<file path="src/rtl/ieee_fp_pkg.sv">
// ieee_fp_pkg: shared definitions for the parametrised IEEE-754 datapath.
// Provides the word-width derivation, operand classification codes and a
// classifier that works for any exponent/mantissa split. Width-dependent
// constants (qNaN, infinity) are built by each user from its own EXP_W/MAN_W.
package ieee_fp_pkg;

    typedef enum logic [1:0] {
        CLS_ZERO = 2'd0,
        CLS_NORM = 2'd1,
        CLS_INF  = 2'd2,
        CLS_NAN  = 2'd3
    } fp_class_e;

    // Word width {sign, exponent, mantissa}.
    function automatic int fp_width(input int exp_w, input int man_w);
        return 1 + exp_w + man_w;
    endfunction

    // Denormals classify as zero: the datapath flushes them.
    function automatic fp_class_e fp_classify(input logic exp_ones,
                                              input logic exp_zero,
                                              input logic man_zero);
        if (exp_zero)  return CLS_ZERO;
        if (!exp_ones) return CLS_NORM;
        return man_zero ? CLS_INF : CLS_NAN;
    endfunction

endpackage

</file>
<file path="src/rtl/ieee_lzc.sv">
// ieee_lzc: parametric leading-zero counter.
//   value  in  W          vector to scan (MSB first)
//   count  out CW         number of leading zeros; W when value is all zero
module ieee_lzc #(
    parameter int W  = 27,
    parameter int CW = $clog2(W + 1)
) (
    input  logic [W-1:0]  value,
    output logic [CW-1:0] count
);

    // Ascending scan: the last hit is the most significant set bit.
    always_comb begin
        count = CW'(W);
        for (int i = 0; i < W; i++)
            if (value[i]) count = CW'(W - 1 - i);
    end

endmodule

</file>
<file path="src/rtl/ieee_adder_pipelined.sv">
// ieee_adder_pipelined: pipelined IEEE-754 adder/subtractor, round to
// nearest even, denormals flushed to zero.
// Pipeline: input register, unpack/swap, align, add, normalize/round.
//   clock_in, reset_in      clock, async active-high reset
//   add_sub_bit             0 = A+B, 1 = A-B
//   inputA, inputB          operands {sign, exponent, mantissa}
//   in_valid / in_ready     input handshake (in_ready = not stalled)
//   outputC                 result
//   out_valid / out_ready   output handshake
//   flag_invalid/overflow/inexact  exception flags, qualified by out_valid
module ieee_adder_pipelined
    import ieee_fp_pkg::*;
#(
    parameter int EXP_W = 8,
    parameter int MAN_W = 23
) (
    input  logic                   clock_in,
    input  logic                   reset_in,
    input  logic                   add_sub_bit,
    input  logic [EXP_W+MAN_W:0]   inputA,
    input  logic [EXP_W+MAN_W:0]   inputB,
    input  logic                   in_valid,
    output logic                   in_ready,
    output logic [EXP_W+MAN_W:0]   outputC,
    output logic                   out_valid,
    input  logic                   out_ready,
    output logic                   flag_invalid,
    output logic                   flag_overflow,
    output logic                   flag_inexact
);

    localparam int W      = fp_width(EXP_W, MAN_W);
    localparam int MW     = MAN_W + 4;           // {hidden, mantissa, g, r, s}
    localparam int SW     = EXP_W + 2;           // signed exponent during normalize
    localparam int LZ_W   = $clog2(MW + 1);
    localparam int STAGES = 4;
    localparam logic [EXP_W-1:0] EXP_ONES = '1;
    localparam logic [W-1:0] QNAN = {1'b0, EXP_ONES, 1'b1, {(MAN_W-1){1'b0}}};

    logic [STAGES:0] vld_pipe;
    logic            en;

    // One global stall: every rank holds while the result waits.
    assign en        = ~(out_valid & ~out_ready);
    assign in_ready  = en;
    assign out_valid = vld_pipe[STAGES];

    // ---------------- rank 0: captured operands ----------------
    logic [W-1:0] r0_a, r0_b;
    logic         r0_sub;

    // ---------------- stage 1: unpack / swap ----------------
    logic             a_sgn, b_sgn, x_sgn, y_sgn, swap, nan_in, inf_in;
    logic [EXP_W-1:0] a_exp, b_exp, x_exp, y_exp;
    logic [MAN_W-1:0] a_man, b_man;
    logic [MAN_W:0]   x_man, y_man;
    fp_class_e        a_cls, b_cls;
    logic [W-1:0]     spc_word;

    always_comb begin
        a_sgn = r0_a[W-1];
        b_sgn = r0_b[W-1] ^ r0_sub;
        a_exp = r0_a[W-2 -: EXP_W];
        b_exp = r0_b[W-2 -: EXP_W];
        a_cls = fp_classify(&a_exp, ~|a_exp, ~|r0_a[MAN_W-1:0]);
        b_cls = fp_classify(&b_exp, ~|b_exp, ~|r0_b[MAN_W-1:0]);
        a_man = (a_cls == CLS_ZERO) ? '0 : r0_a[MAN_W-1:0];
        b_man = (b_cls == CLS_ZERO) ? '0 : r0_b[MAN_W-1:0];
        swap  = {b_exp, b_man} > {a_exp, a_man};
        x_sgn = swap ? b_sgn : a_sgn;
        y_sgn = swap ? a_sgn : b_sgn;
        x_exp = swap ? b_exp : a_exp;
        y_exp = swap ? a_exp : b_exp;
        x_man = swap ? {b_cls == CLS_NORM, b_man} : {a_cls == CLS_NORM, a_man};
        y_man = swap ? {a_cls == CLS_NORM, a_man} : {b_cls == CLS_NORM, b_man};
        nan_in = (a_cls == CLS_NAN) || (b_cls == CLS_NAN) ||
                 ((a_cls == CLS_INF) && (b_cls == CLS_INF) && (a_sgn != b_sgn));
        inf_in = (a_cls == CLS_INF) || (b_cls == CLS_INF);
        spc_word = nan_in ? QNAN
                 : {(a_cls == CLS_INF) ? a_sgn : b_sgn, EXP_ONES, {MAN_W{1'b0}}};
    end

    logic             s1_xs, s1_ys, s1_spc, s1_inv;
    logic [EXP_W-1:0] s1_xe, s1_diff;
    logic [MAN_W:0]   s1_xm, s1_ym;
    logic [W-1:0]     s1_sw;

    // ---------------- stage 2: align ----------------
    logic [2*MW-1:0] y_wide;
    logic [MW-1:0]   y_al;

    always_comb begin
        // Lower half collects everything shifted past the sticky position.
        y_wide = {s1_ym, 3'b000, {MW{1'b0}}} >> s1_diff;
        if (int'(s1_diff) >= MAN_W + 3)
            y_al = {{(MW-1){1'b0}}, |s1_ym};
        else
            y_al = {y_wide[2*MW-1:MW+1], y_wide[MW] | (|y_wide[MW-1:0])};
    end

    logic             s2_xs, s2_sub, s2_zs, s2_spc, s2_inv;
    logic [EXP_W-1:0] s2_xe;
    logic [MW-1:0]    s2_x, s2_y;
    logic [W-1:0]     s2_sw;

    // ---------------- stage 3: add ----------------
    logic             s3_xs, s3_zs, s3_spc, s3_inv;
    logic [EXP_W-1:0] s3_xe;
    logic [MW:0]      s3_sum;
    logic [W-1:0]     s3_sw;

    // ---------------- stage 4: normalize / round ----------------
    logic [LZ_W-1:0]  lz;
    logic [MW-1:0]    n;
    logic [SW-1:0]    e_norm, e_fin;
    logic [MAN_W+1:0] rnd;
    logic             carry, rup, uflow, oflow;
    logic [W-1:0]     res_word;
    logic             res_inv, res_ovf, res_inx;

    ieee_lzc #(.W(MW)) u_lzc (.value(s3_sum[MW-1:0]), .count(lz));

    always_comb begin
        carry  = s3_sum[MW];
        n      = carry ? {s3_sum[MW:2], |s3_sum[1:0]} : s3_sum[MW-1:0] << lz;
        e_norm = carry ? SW'(s3_xe) + SW'(1) : SW'(s3_xe) - SW'(lz);
        rup    = n[2] & (n[1] | n[0] | n[3]);
        rnd    = {1'b0, n[MW-1:3]} + (MAN_W+2)'(rup);
        // Top two rounded bits are 01 normally, 10 after a round carry.
        e_fin  = e_norm - SW'(1) + SW'(rnd[MAN_W+1:MAN_W]);
        uflow  = e_norm[SW-1] | (e_norm == '0);
        oflow  = e_fin >= SW'(EXP_ONES);

        res_inv  = 1'b0;
        res_ovf  = 1'b0;
        res_inx  = |n[2:0];
        res_word = {s3_xs, e_fin[EXP_W-1:0], rnd[MAN_W-1:0]};
        if (s3_spc) begin
            res_word = s3_sw;
            res_inv  = s3_inv;
            res_inx  = 1'b0;
        end else if (s3_sum == '0) begin
            res_word = {s3_zs, {(W-1){1'b0}}};
            res_inx  = 1'b0;
        end else if (uflow) begin
            res_word = {s3_xs, {(W-1){1'b0}}};
            res_inx  = 1'b1;
        end else if (oflow) begin
            res_word = {s3_xs, EXP_ONES, {MAN_W{1'b0}}};
            res_ovf  = 1'b1;
            res_inx  = 1'b1;
        end
    end

    // Datapath ranks carry no reset: only the valid chain qualifies them.
    always_ff @(posedge clock_in) begin
        if (en) begin
            r0_a    <= inputA;
            r0_b    <= inputB;
            r0_sub  <= add_sub_bit;

            s1_xs   <= x_sgn;
            s1_ys   <= y_sgn;
            s1_xe   <= x_exp;
            s1_xm   <= x_man;
            s1_ym   <= y_man;
            s1_diff <= x_exp - y_exp;
            s1_spc  <= nan_in | inf_in;
            s1_inv  <= nan_in;
            s1_sw   <= spc_word;

            s2_xs   <= s1_xs;
            s2_sub  <= s1_xs ^ s1_ys;
            s2_zs   <= s1_xs & s1_ys;   // only (-0)+(-0) keeps a negative zero
            s2_xe   <= s1_xe;
            s2_x    <= {s1_xm, 3'b000};
            s2_y    <= y_al;
            s2_spc  <= s1_spc;
            s2_inv  <= s1_inv;
            s2_sw   <= s1_sw;

            s3_xs   <= s2_xs;
            s3_zs   <= s2_zs;
            s3_xe   <= s2_xe;
            s3_sum  <= s2_sub ? {1'b0, s2_x} - {1'b0, s2_y}
                              : {1'b0, s2_x} + {1'b0, s2_y};
            s3_spc  <= s2_spc;
            s3_inv  <= s2_inv;
            s3_sw   <= s2_sw;
        end
    end

    always_ff @(posedge clock_in or posedge reset_in) begin
        if (reset_in) begin
            vld_pipe      <= '0;
            outputC       <= '0;
            flag_invalid  <= 1'b0;
            flag_overflow <= 1'b0;
            flag_inexact  <= 1'b0;
        end else if (en) begin
            vld_pipe <= {vld_pipe[STAGES-1:0], in_valid};
            if (vld_pipe[STAGES-1]) begin
                outputC       <= res_word;
                flag_invalid  <= res_inv;
                flag_overflow <= res_ovf;
                flag_inexact  <= res_inx;
            end
        end
    end

endmodule

</file>
<file path="config.mk">
export PLATFORM = asap7
export DESIGN_NAME = ieee_adder_pipelined
export DESIGN_NICKNAME = d
export VERILOG_FILES = /design/src/rtl/ieee_fp_pkg.sv /design/src/rtl/ieee_lzc.sv /design/src/rtl/ieee_adder_pipelined.sv
export SDC_FILE = /design/constraint.sdc
export NUM_CORES = 1
export LEC_CHECK = 0
export BUFFER_PORTS_ARGS = -buffer_cell BUFx2_ASAP7_75t_R
export CAP_MARGIN = 20
export CORE_MARGIN = 1.2
export CORE_UTILIZATION = 30
export CORNER = BC
export DETAILED_ROUTE_END_ITERATION = 8
export GPL_TIMING_DRIVEN = 0
export PLACE_DENSITY_LB_ADDON = 0.2
export SYNTH_ARGS = -nofsm -noshare
export SYNTH_HDL_FRONTEND = slang
export SYNTH_SLANG_ARGS = --single-unit
</file>
<file path="constraint.sdc">
# times in ps, capacitances in fF
create_clock -name clock_in -period 1775 [get_ports clock_in]
set_input_delay 88.75 -clock clock_in [delete_from_list [all_inputs] [get_ports clock_in]]
set_output_delay 88.75 -clock clock_in [all_outputs]
set_load 0.5 [all_outputs]
</file>
==> results, run 1 <==
- The remaining number of nets flagged by the antenna check after routing is 0.
- The post-layout net count is 2681.
- For this run, the share of the core covered by cells in the final layout is 33.0%.
- The routed design has 8450 um of wire.
- The clock-pin slew on the worst setup and hold paths is 15 ps.
- The most critical setup path has its startpoint at s3_sum[2].
- The sum of net half-perimeters after detailed placement is 6930 um.
- The highest metal layer with signal wires is M5.
- The fraction of the yosys area taken by sequential cells is 29.0%.
- The summed instance area of the synthesized netlist is about 300 um2.
- The maximum root-to-sink buffer count is 3.
- The tool flagged a number of max-cap violations equal to 0.
- The count of endpoints failing hold in the final timing report is 0.
- The worst register-to-register path begins at s3_sum[2].
- Post-CTS timing repair inserted 0 buffers for setup.
- The first global-routing pass estimated 12400 um of wire.
- The number of antenna diodes in the final layout is 0.
- The routed design could run at a clock period as short as 674 ps.
- In the final routing, the length of wire on M2 measures 3510 um.
- In this run, distinct cell masters in the synthesized netlist total 48.
- For this run, asynchronously set or reset flops after synthesis account for about 14%.
- The floorplan core area is 969 um2.
- The static power due to leakage is 0.201 uW.
- In this run the core area contains 115 standard-cell rows.
- The root buffer selected by CTS is BUFx8_ASAP7_75t_R.
- Across the routed clock network, the largest skew measured is 8.77 ps.
- For this run, the slowest stage of the critical path takes 54 ps.
- The number of buffer and inverter stages on the critical path is 3.
- The remaining global-route overflow is 0.
- The share of post-route cells with drive strength above 1 is around 37%.
- The number of hold buffers added after CTS was 0.
- The via density per instance is 8.08.
- Dividing the detail-routed wire length by the instance count gives between 2 and 3 um.
- The flip-flop cell with the highest count after synthesis is DFFHQNx1_ASAP7_75t_R.
- The worst setup path is captured at a register.
- In the layout the commonest cells are 318 x AO21x1_ASAP7_75t_R, 275 x BUFx2_ASAP7_75t_R, 240 x DFFHQNx1_ASAP7_75t_R.
- The number of DRC violations after detailed routing is 0.
- The synthesized netlist cell count is 2442.
- The later pin in the worst-skew pair is clocked with a latency of 72 ps.
- The TritonCTS clock tree is built.
- The worst-case IR drop observed on VDD is 1610 uV.
- The height of the chip is 33.7 um.
- The die boundary width is 33.7 um.
- The total track usage is 8.53%.
- The final count of pins violating max slew is 0.
- The average cell area after synthesis is 0.120 um2.
- Clock tree synthesis found a total of 280 sinks.
- For this run, the number of Yosys warnings is 1.
- The initial detailed-routing violation count is 637.
- The cell family with the largest share of critical-path delay is compound AO/OA/AOI/OAI gates.
- The slowest stage of the critical path belongs to the cell DFFHQNx1_ASAP7_75t_R.
- The total power after layout is 2200 uW.
- The setup TNS after final layout is 0 ps.
- In this run the number of H-tree levels came out at 1.
- The total of flip-flops plus latches after synthesis is 280.
- The final-report setup violation count is 0.
- The weighted congestion reported at the end of routability-driven placement is about 0.60.
- For this design the ratio of total power to cell area is 6870 mW/mm2.
- Entering global routing, the biggest net connects 24 pins.
- The critical path is of the register to register type.
- Detailed routing placed a total of approximately 570 um of wire on M4.
- The data required time of the worst path is 1829 ps.
- After detailed routing, the M3 layer carries 4240 um of wire.
- The full die area is between 0.001 and 0.0015 mm2.
- The most prevalent standard cell on the critical path is OA211x2_ASAP7_75t_R.
- The number of gates resized after CTS was 0.
- Across all layers, the routed design uses 23481 vias.
- The relative area change from synthesis to final layout is 8.92%.
- The via count of the first global-routing pass is 20827.
- The worst hold path begins at inputB[26].
- Once the floorplan was initialized, standard cells occupied 30.3% of the core.
- In this run the count of I/O pins placed on the die edge is 106.
- The maximum fanout count along the critical path is 10.
- The worst path uses 38.0% of the clock period.
- At the pin with the least slew margin, the transition time is around 140 ps.
- For this run, the top clock speed supported by timing is between 1000 and 1500 MHz.
- STA classifies the critical path startpoint as a register.
- The flow ran to the end, and the final reports show no timing, DRC or antenna violations.
- The number of CTS-inserted buffers is 18.
- Hold is met by 28.4 ps.
- The number of optimization iterations in the first detailed-route pass is 4.
- Leaving out fill and tap cells, the most frequent cell in the layout is AO21x1_ASAP7_75t_R.
- The path class of the tightest hold or removal check is primary input to register.
- During placement, the flow inserted port buffers numbering 105.
- STA puts the critical path data arrival time at just over 700 ps.
- Setup repair after global routing left no endpoint under its margin.
- In this run the tightest slew margin relative to its limit is 56.8%.
kinds of logic after synthesis:
logic type	count (synthesis)	synth area share (%)
flip-flops	280	29.0
adder cells (fa/ha/maj)	46	2.18
XOR/XNOR	93	5.07
AND/OR/NAND/NOR	848	26.1
buffers and inverters	357	7.20
other	1	0.0149
AO/OA/AOI/OAI	817	30.5
per-layer routing:
metal	vias to the layer above	track usage (%)
M1	8891	-
M5	0	1.05
M3	1267	18.3
M4	120	1.59
M7	-	0
M6	0	0
M2	13203	20.2
worst reg2reg max path, stage delays in order (launching register included):
cell and delay [ps]:
DFFHQNx1_ASAP7_75t_R 54, AND2x2_ASAP7_75t_R 24, OA211x2_ASAP7_75t_R 22, OA211x2_ASAP7_75t_R 23
OA211x2_ASAP7_75t_R 22, OA211x2_ASAP7_75t_R 23, OAI21x1_ASAP7_75t_R 15, INVx2_ASAP7_75t_R 19
AO211x2_ASAP7_75t_R 27, OA31x2_ASAP7_75t_R 26, OA22x2_ASAP7_75t_R 27, AO221x1_ASAP7_75t_R 31
OR4x1_ASAP7_75t_R 39, OR3x2_ASAP7_75t_R 33, OR4x1_ASAP7_75t_R 40, NAND2x1_ASAP7_75t_R 20
INVx1_ASAP7_75t_R 13, FAx1_ASAP7_75t_R 29, AND3x1_ASAP7_75t_R 28, AO32x1_ASAP7_75t_R 20
XOR2x2_ASAP7_75t_R 28, NOR3x1_ASAP7_75t_R 11, NAND3x1_ASAP7_75t_R 15, OA31x2_ASAP7_75t_R 30
BUFx6f_ASAP7_75t_R 21, AO32x1_ASAP7_75t_R 20
state kept, by name (all words and copies together), names as in the netlist, 2 cells and up:
name,count
outputC,32
r0_a,32
r0_b,32
s1_diff,8
s1_sw,2
s1_xe,8
s1_xm,24
s1_ym,24
s2_sw,2
s2_x,24
s2_xe,8
s2_y,27
s3_sum,28
s3_sw,2
s3_xe,8
vld_pipe,5
synth_stat cells (all sizes together) (11+ instances only):
cell type,number,area (um2)
AO21,318,27.8
DFFHQN,240,70.0
AND2,183,16.0
INV,181,7.93
BUF,176,13.2
NAND2,173,15.2
NOR2,138,12.1
OA21,125,12.8
AND3,117,10.2
OA211,100,11.7
OR3,91,7.98
AOI21,83,9.68
XNOR2,55,8.82
OR2,54,4.72
AO32,45,5.25
MAJ,41,5.38
DFFASRHQN,40,15.2
XOR2,38,6.09
AND4,29,2.96
OR4,27,2.76
OAI21,25,2.92
AO22,24,3.16
AND5,17,1.98
AO221,17,2.48
OA22,14,2.04
OAI22,13,1.90
OA31,11,2.41
OA33,11,1.60
power breakdown:
part / internal, uW / leakage [uW] / switching, uW / total [uW]
clock network: 116 / 0.00766 / 94.0 / 210
logic: 730 / 0.151 / 739 / 1470
registers: 416 / 0.0414 / 106 / 522
through the flow:
step / cell area [um2] / worst slack (ps) / cells
after global placement: 312 / 1113 / 2874
after global routing: 320 / 1080 / 2907
final: 320 / 1101 / 2907
after detailed placement: 312 / 1111 / 2875
after floorplan: 296 / 1165 / 2481
after CTS: 320 / 1109 / 2907
worst paths after layout:
| kind | endpoint | slack, ps | cells after the start |
|---|---|---|---|
| setup / recovery | outputC[1] | 1101 | 25 |
| setup reg to reg | outputC[1] | 1101 | 25 |
| hold reg to reg | s2_x[20] | 33 | 1 |
| min in group asynchronous | outputC[20] | 50 | 2 |
| max in group asynchronous | vld_pipe[3] | 1655 | 3 |
| hold / removal | r0_b[26] | 28 | 2 |
area by class of cell:
cell class	instances	area [um2]
plain buffers	176	13.2
clock buffers	25	7.06
clock inverters	7	1.14
fillers	4674	649
inverters	181	7.93
multi-input cells	1804	188
flip-flops and latches	280	85.1
well taps	288	8.40
tie cells	40	1.75
repair buffers	106	7.92
Power figures use the tool's default switching activity.
==> run 2, diff against run 1 <==
--- a/config.mk
+++ b/config.mk
@@ -5,6 +5,7 @@
 export SDC_FILE = /design/constraint.sdc
 export NUM_CORES = 1
 export LEC_CHECK = 0
+export ABC_AREA = 1
 export BUFFER_PORTS_ARGS = -buffer_cell BUFx2_ASAP7_75t_R
 export CAP_MARGIN = 20
 export CORE_MARGIN = 1.2
==> constraint.sdc (replaced) <==
# times in ps, capacitances in fF
create_clock -name clock_in -period 590 [get_ports clock_in]
set_input_delay 29.5 -clock clock_in [delete_from_list [all_inputs] [get_ports clock_in]]
set_output_delay 29.5 -clock clock_in [all_outputs]
set_load 0.5 [all_outputs]
==> run 2 against run 1 <==
- the flow now finishes with violations (setup timing)
- final cell count is 22% higher
- clock-buffer cell count is 4 higher
- sequential share of layout area is 3.2 points lower
- synthesized cell count is 12% higher
- register-to-register slack worse by 1200 ps
- largest cell class unchanged
- worst setup slack worse by 1200 ps
- non-clock buffer count is 308 higher
==> results, run 2 <==
- Status: complete, but fails checks (was complete, no violations).
- The checks that failed: setup timing.
- The post-route fraction of the period consumed by the critical path is 109% (was 38.0%).
- The total of flip-flops plus latches after synthesis is 280 (unchanged).
- Commonest non-fill, non-tap cells in the layout: 478 x BUFx2_ASAP7_75t_R, 425 x AO21x1_ASAP7_75t_R, 362 x INVx1_ASAP7_75t_R (was 318 x AO21x1_ASAP7_75t_R, 275 x BUFx2_ASAP7_75t_R, 240 x DFFHQNx1_ASAP7_75t_R).
- The arrival time at the worst endpoint came to 696 ps (was 728 ps).
- The number of buffer and inverter stages on the critical path is 6 (was 3).
- The synthesized netlist cell count is 2740 (was 2442).
- The routed via count came to 24887 (was 23481).
- The maximum level of the CTS H-tree was 1 (unchanged).
- The maximum fanout count along the critical path was 8 (was 10).
- The summed instance area of the synthesized netlist is 310 um2 (was 294 um2).
- The largest net degree at the start of global routing came to 24 (unchanged).
- The count of yosys warnings during synthesis came to 1 (unchanged).
- The worst setup margin was -50.6 ps (was 1101 ps).
- The endpoint class of the critical path is a register (unchanged).
- The routed length on M4 was 491 um (was 569 um).
- The sum of net half-perimeters after detailed placement is 7200 um (was 6930 um).
- The first-pass GRT wire length is 13200 um (was 12400 um).
- The floorplan core area is 0.00102 mm2 (was 969 um2).
- The via density per instance is 7.04 (was 8.08).
- The number of optimization iterations in the first detailed-route pass came to 4 (unchanged).
- The parity-gate share of the synthesized area counting xor and xnor cells was 4.13% (was 5.07%).
- The TritonCTS clock tree is built (unchanged).
- The total clock sinks came to 280 (unchanged).
- The post-layout net count is 3303 (was 2681).
- The remaining global-route overflow is 0 (unchanged).
- The remaining number of nets flagged by the antenna check after routing is 0 (unchanged).
- The setup TNS after final layout is -1419 ps (was 0 ps).
- The kind of start point of the critical path is a register (unchanged).
- The root buffer selected by CTS is BUFx8_ASAP7_75t_R (unchanged).
- The count of cells along the worst register-to-register path is 41 (was 25).
- The cell family with the largest share of critical-path delay is compound AO/OA/AOI/OAI gates (unchanged).
- The wire length the detailed router placed on M2 is 3490 um (was 3510 um).
- The average cell area after synthesis is 0.113 um2 (was 0.120 um2).
- The critical path class is register to register (unchanged).
- The die boundary width was 34.6 um (was 33.7 um).
- The share of post-route cells with drive strength above 1 is 34.4% (was 36.9%).
- The instance area after placement was 329 um2 (was 312 um2).
- The number of distinct standard cells referenced by the synthesized netlist is 48 (unchanged).
- The most prevalent standard cell on the critical path is OAI21x1_ASAP7_75t_R (was OA211x2_ASAP7_75t_R).
- The async set-reset flop share out of synthesis is 14.3% (unchanged).
- The highest cell delay on the worst timing path is 38 ps (was 54 ps).
- The relative area change from synthesis to final layout is 17.6% (was 8.92%).
- The via count of the first global-routing pass was 23085 (was 20827).
- The worst slew margin relative to its limit was 73.0% (was 56.8%).
- Largest registers ranked by flip-flop count: outputC: 32 flops, r0_a: 32 flops, r0_b: 32 flops (unchanged).
- The cell depth of the worst setup path is 41 (was 25).
- The worst clock skew is 7.62 ps (was 8.77 ps).
- The portion of synthesized cell area occupied by the leading cell type is 22.5% (was 23.8%).
- The complex-gate fraction of the synthesized area is 30.9% (was 30.5%).
- The maximum clock frequency is 1560 MHz (was 1480 MHz).
- The final count of pins violating max slew is 0 (unchanged).
- The number of diodes is 0 (unchanged).
- Setup repair after global routing missed its margin: true (was false).
- The post-synthesis adder-cell area fraction is 1.30% (was 2.18%).
- The clock-pin slew on the worst setup and hold paths is 16 ps (was 15 ps).
- The type of the worst min-delay path is primary input to register (unchanged).
- The I/O pin count is 106 (unchanged).
- The simple-gate share of the synthesized area is 26.6% (was 26.1%).
- The count of port buffers added during placement is 105 (unchanged).
- The full die area is 0.00119 mm2 (was 0.00114 mm2).
- The largest family of logic cells by synthesized area was compound AO/OA/AOI/OAI gates (unchanged).
- The number of violations of the max-capacitance limit is 0 (unchanged).
- The flip-flop cell with the highest count after synthesis is DFFHQNx1_ASAP7_75t_R (unchanged).
- Area contributors post-synth: DFFHQNx1_ASAP7_75t_R 23%, AO21x1_ASAP7_75t_R 12%, OAI21x1_ASAP7_75t_R 8.3% (was DFFHQNx1_ASAP7_75t_R 24%, AO21x1_ASAP7_75t_R 9.5%, AND2x2_ASAP7_75t_R 5.4%).
- The maximum root-to-sink buffer count is 3 (unchanged).
- The M3 wirelength from detailed routing was 4710 um (was 4240 um).
- The initial detailed-routing violation count is 445 (was 637).
- The wire length per cell came to 2.51 um (was 2.91 um).
- The most common cell after layout, fill and taps aside is BUFx2_ASAP7_75t_R (was AO21x1_ASAP7_75t_R).
- The pre-CTS setup slack is -94.3 ps (was 1111 ps).
- The weighted congestion reported at the end of routability-driven placement is 0.593 (was 0.597).
- The post-layout minimum cycle time came to 641 ps (was 674 ps).
- The count of endpoints failing hold in the final timing report is 0 (unchanged).
- The height of the chip was 34.6 um (was 33.7 um).
- The clock latency at the later pin of the worst-skew pair is 71 ps (was 72 ps).
- The number of DRC violations after detailed routing is 0 (unchanged).
- Most frequent cells after synthesis: 427 x AO21x1_ASAP7_75t_R, 375 x INVx1_ASAP7_75t_R, 287 x NOR2x1_ASAP7_75t_R (was 318 x AO21x1_ASAP7_75t_R, 240 x DFFHQNx1_ASAP7_75t_R, 183 x AND2x2_ASAP7_75t_R).
- The most frequent cell after synthesis is AO21x1_ASAP7_75t_R (unchanged).
- The cell type with the largest total area after synthesis is DFFHQNx1_ASAP7_75t_R (unchanged).
- The final-report setup violation count came to 31 (was 0).
- The number of CTS-inserted buffers is 18 (unchanged).
- The slowest cell on the critical path is DFFHQNx1_ASAP7_75t_R (unchanged).
- The fraction of the yosys area taken by sequential cells was 27.4% (was 29.0%).
- The total track usage came to 8.75% (was 8.53%).
- The standard-cell row count is 118 (was 115).
- The initial core utilization is 30.4% (was 30.3%).
- The final design instance area without fill was 365 um2 (was 320 um2).
- The pin slew with the least headroom to its limit is 86.3 ps (was 138 ps).
- The total wirelength of the detailed-routed design is 8890 um (was 8450 um).
- The instance count along the most critical hold path is 5 (was 2).
- The data required time of the worst path came to 645 ps (was 1829 ps).
[run 2: changes by cell type after synthesis, moves of 83 or more]
| cell | change |
|---|---|
| OAI21x1_ASAP7_75t_R | +195 |
| OR3x1_ASAP7_75t_R | -87 |
| AO21x1_ASAP7_75t_R | +109 |
| INVx1_ASAP7_75t_R | +195 |
| OA211x2_ASAP7_75t_R | -83 |
| NOR2x1_ASAP7_75t_R | +149 |
[run 2: worst register-to-register path, delay by kind of cell, from the launching register on]
| family | cells | stage delay, ps |
|---|---|---|
| simple gates | 14 | 207 |
| buf+inv | 6 | 96 |
| flops | 1 | 38 |
| fa+ha+maj | 1 | 21 |
| compound gates | 19 | 240 |
| xor+xnor | 1 | 25 |
[run 2: per-layer routing]
layer / part of all wire (%) / track usage, % / up-vias
M1: - / - / 9917
M2: 39 / 19.5 / 13780
M3: 53 / 19.8 / 1064
M4: 5.5 / 1.08 / 126
M5: 2.2 / 1.48 / 0
M6: 0 / 0 / 0
M7: 0 / 0 / -
[run 2: final timing paths]
kind	startpoint	to	slack, ps
setup / recovery	s3_sum[1]	outputC[26]	-51
hold / removal	inputB[16]	r0_b[16]	7
setup reg to reg	s3_sum[1]	outputC[26]	-51
hold reg to reg	s1_xe[4]	s1_xe[4]	35
max in group asynchronous	reset_in	outputC[11]	544
min in group asynchronous	reset_in	outputC[22]	19
[run 2: area by class of cell]
type	count	area (um2)
buffer	160	13.5
clock inverter	3	0.481
tie	40	1.75
sequential	280	85.2
fill	5011	657
inverter	384	17.3
clock buffer	29	8.08
tap	296	8.63
multi-input combinational	1915	197
timing repair buffer	430	33.6
[run 2: metrics by stage]
step / hold WS, ps / utilization [%] / cells
after global routing: 2.41 / 35.7 / 3537
after floorplan: 32.4 / - / 2779
after global placement: 34.7 / 32.1 / 3180
after CTS: 0.0697 / 35.5 / 3519
final: 6.60 / 35.7 / 3537
after detailed placement: 35.0 / 32.2 / 3182
[run 2: what timing repair did]
item	CTS	global route
hold endpoints to repair	106	0
hold buffers	237	0
gates cloned	8	0
setup buffers	60	20
pin swaps	53	67
setup endpoints to repair	33	33
resized for setup	55	21
[run 2: logic make-up (layout without fill, tap and decap cells)]
group	Yosys count	count (layout)
fa+ha+maj	28	28
buf+inv	545	1006
compound gates	927	927
simple gates	879	880
other cells	1	40
xor+xnor	80	80
flops	280	280
Power of run 2 is left out: the tool's default activity adds up to more than one toggle a clock period on the data nets, which glitch-free logic cannot reach.
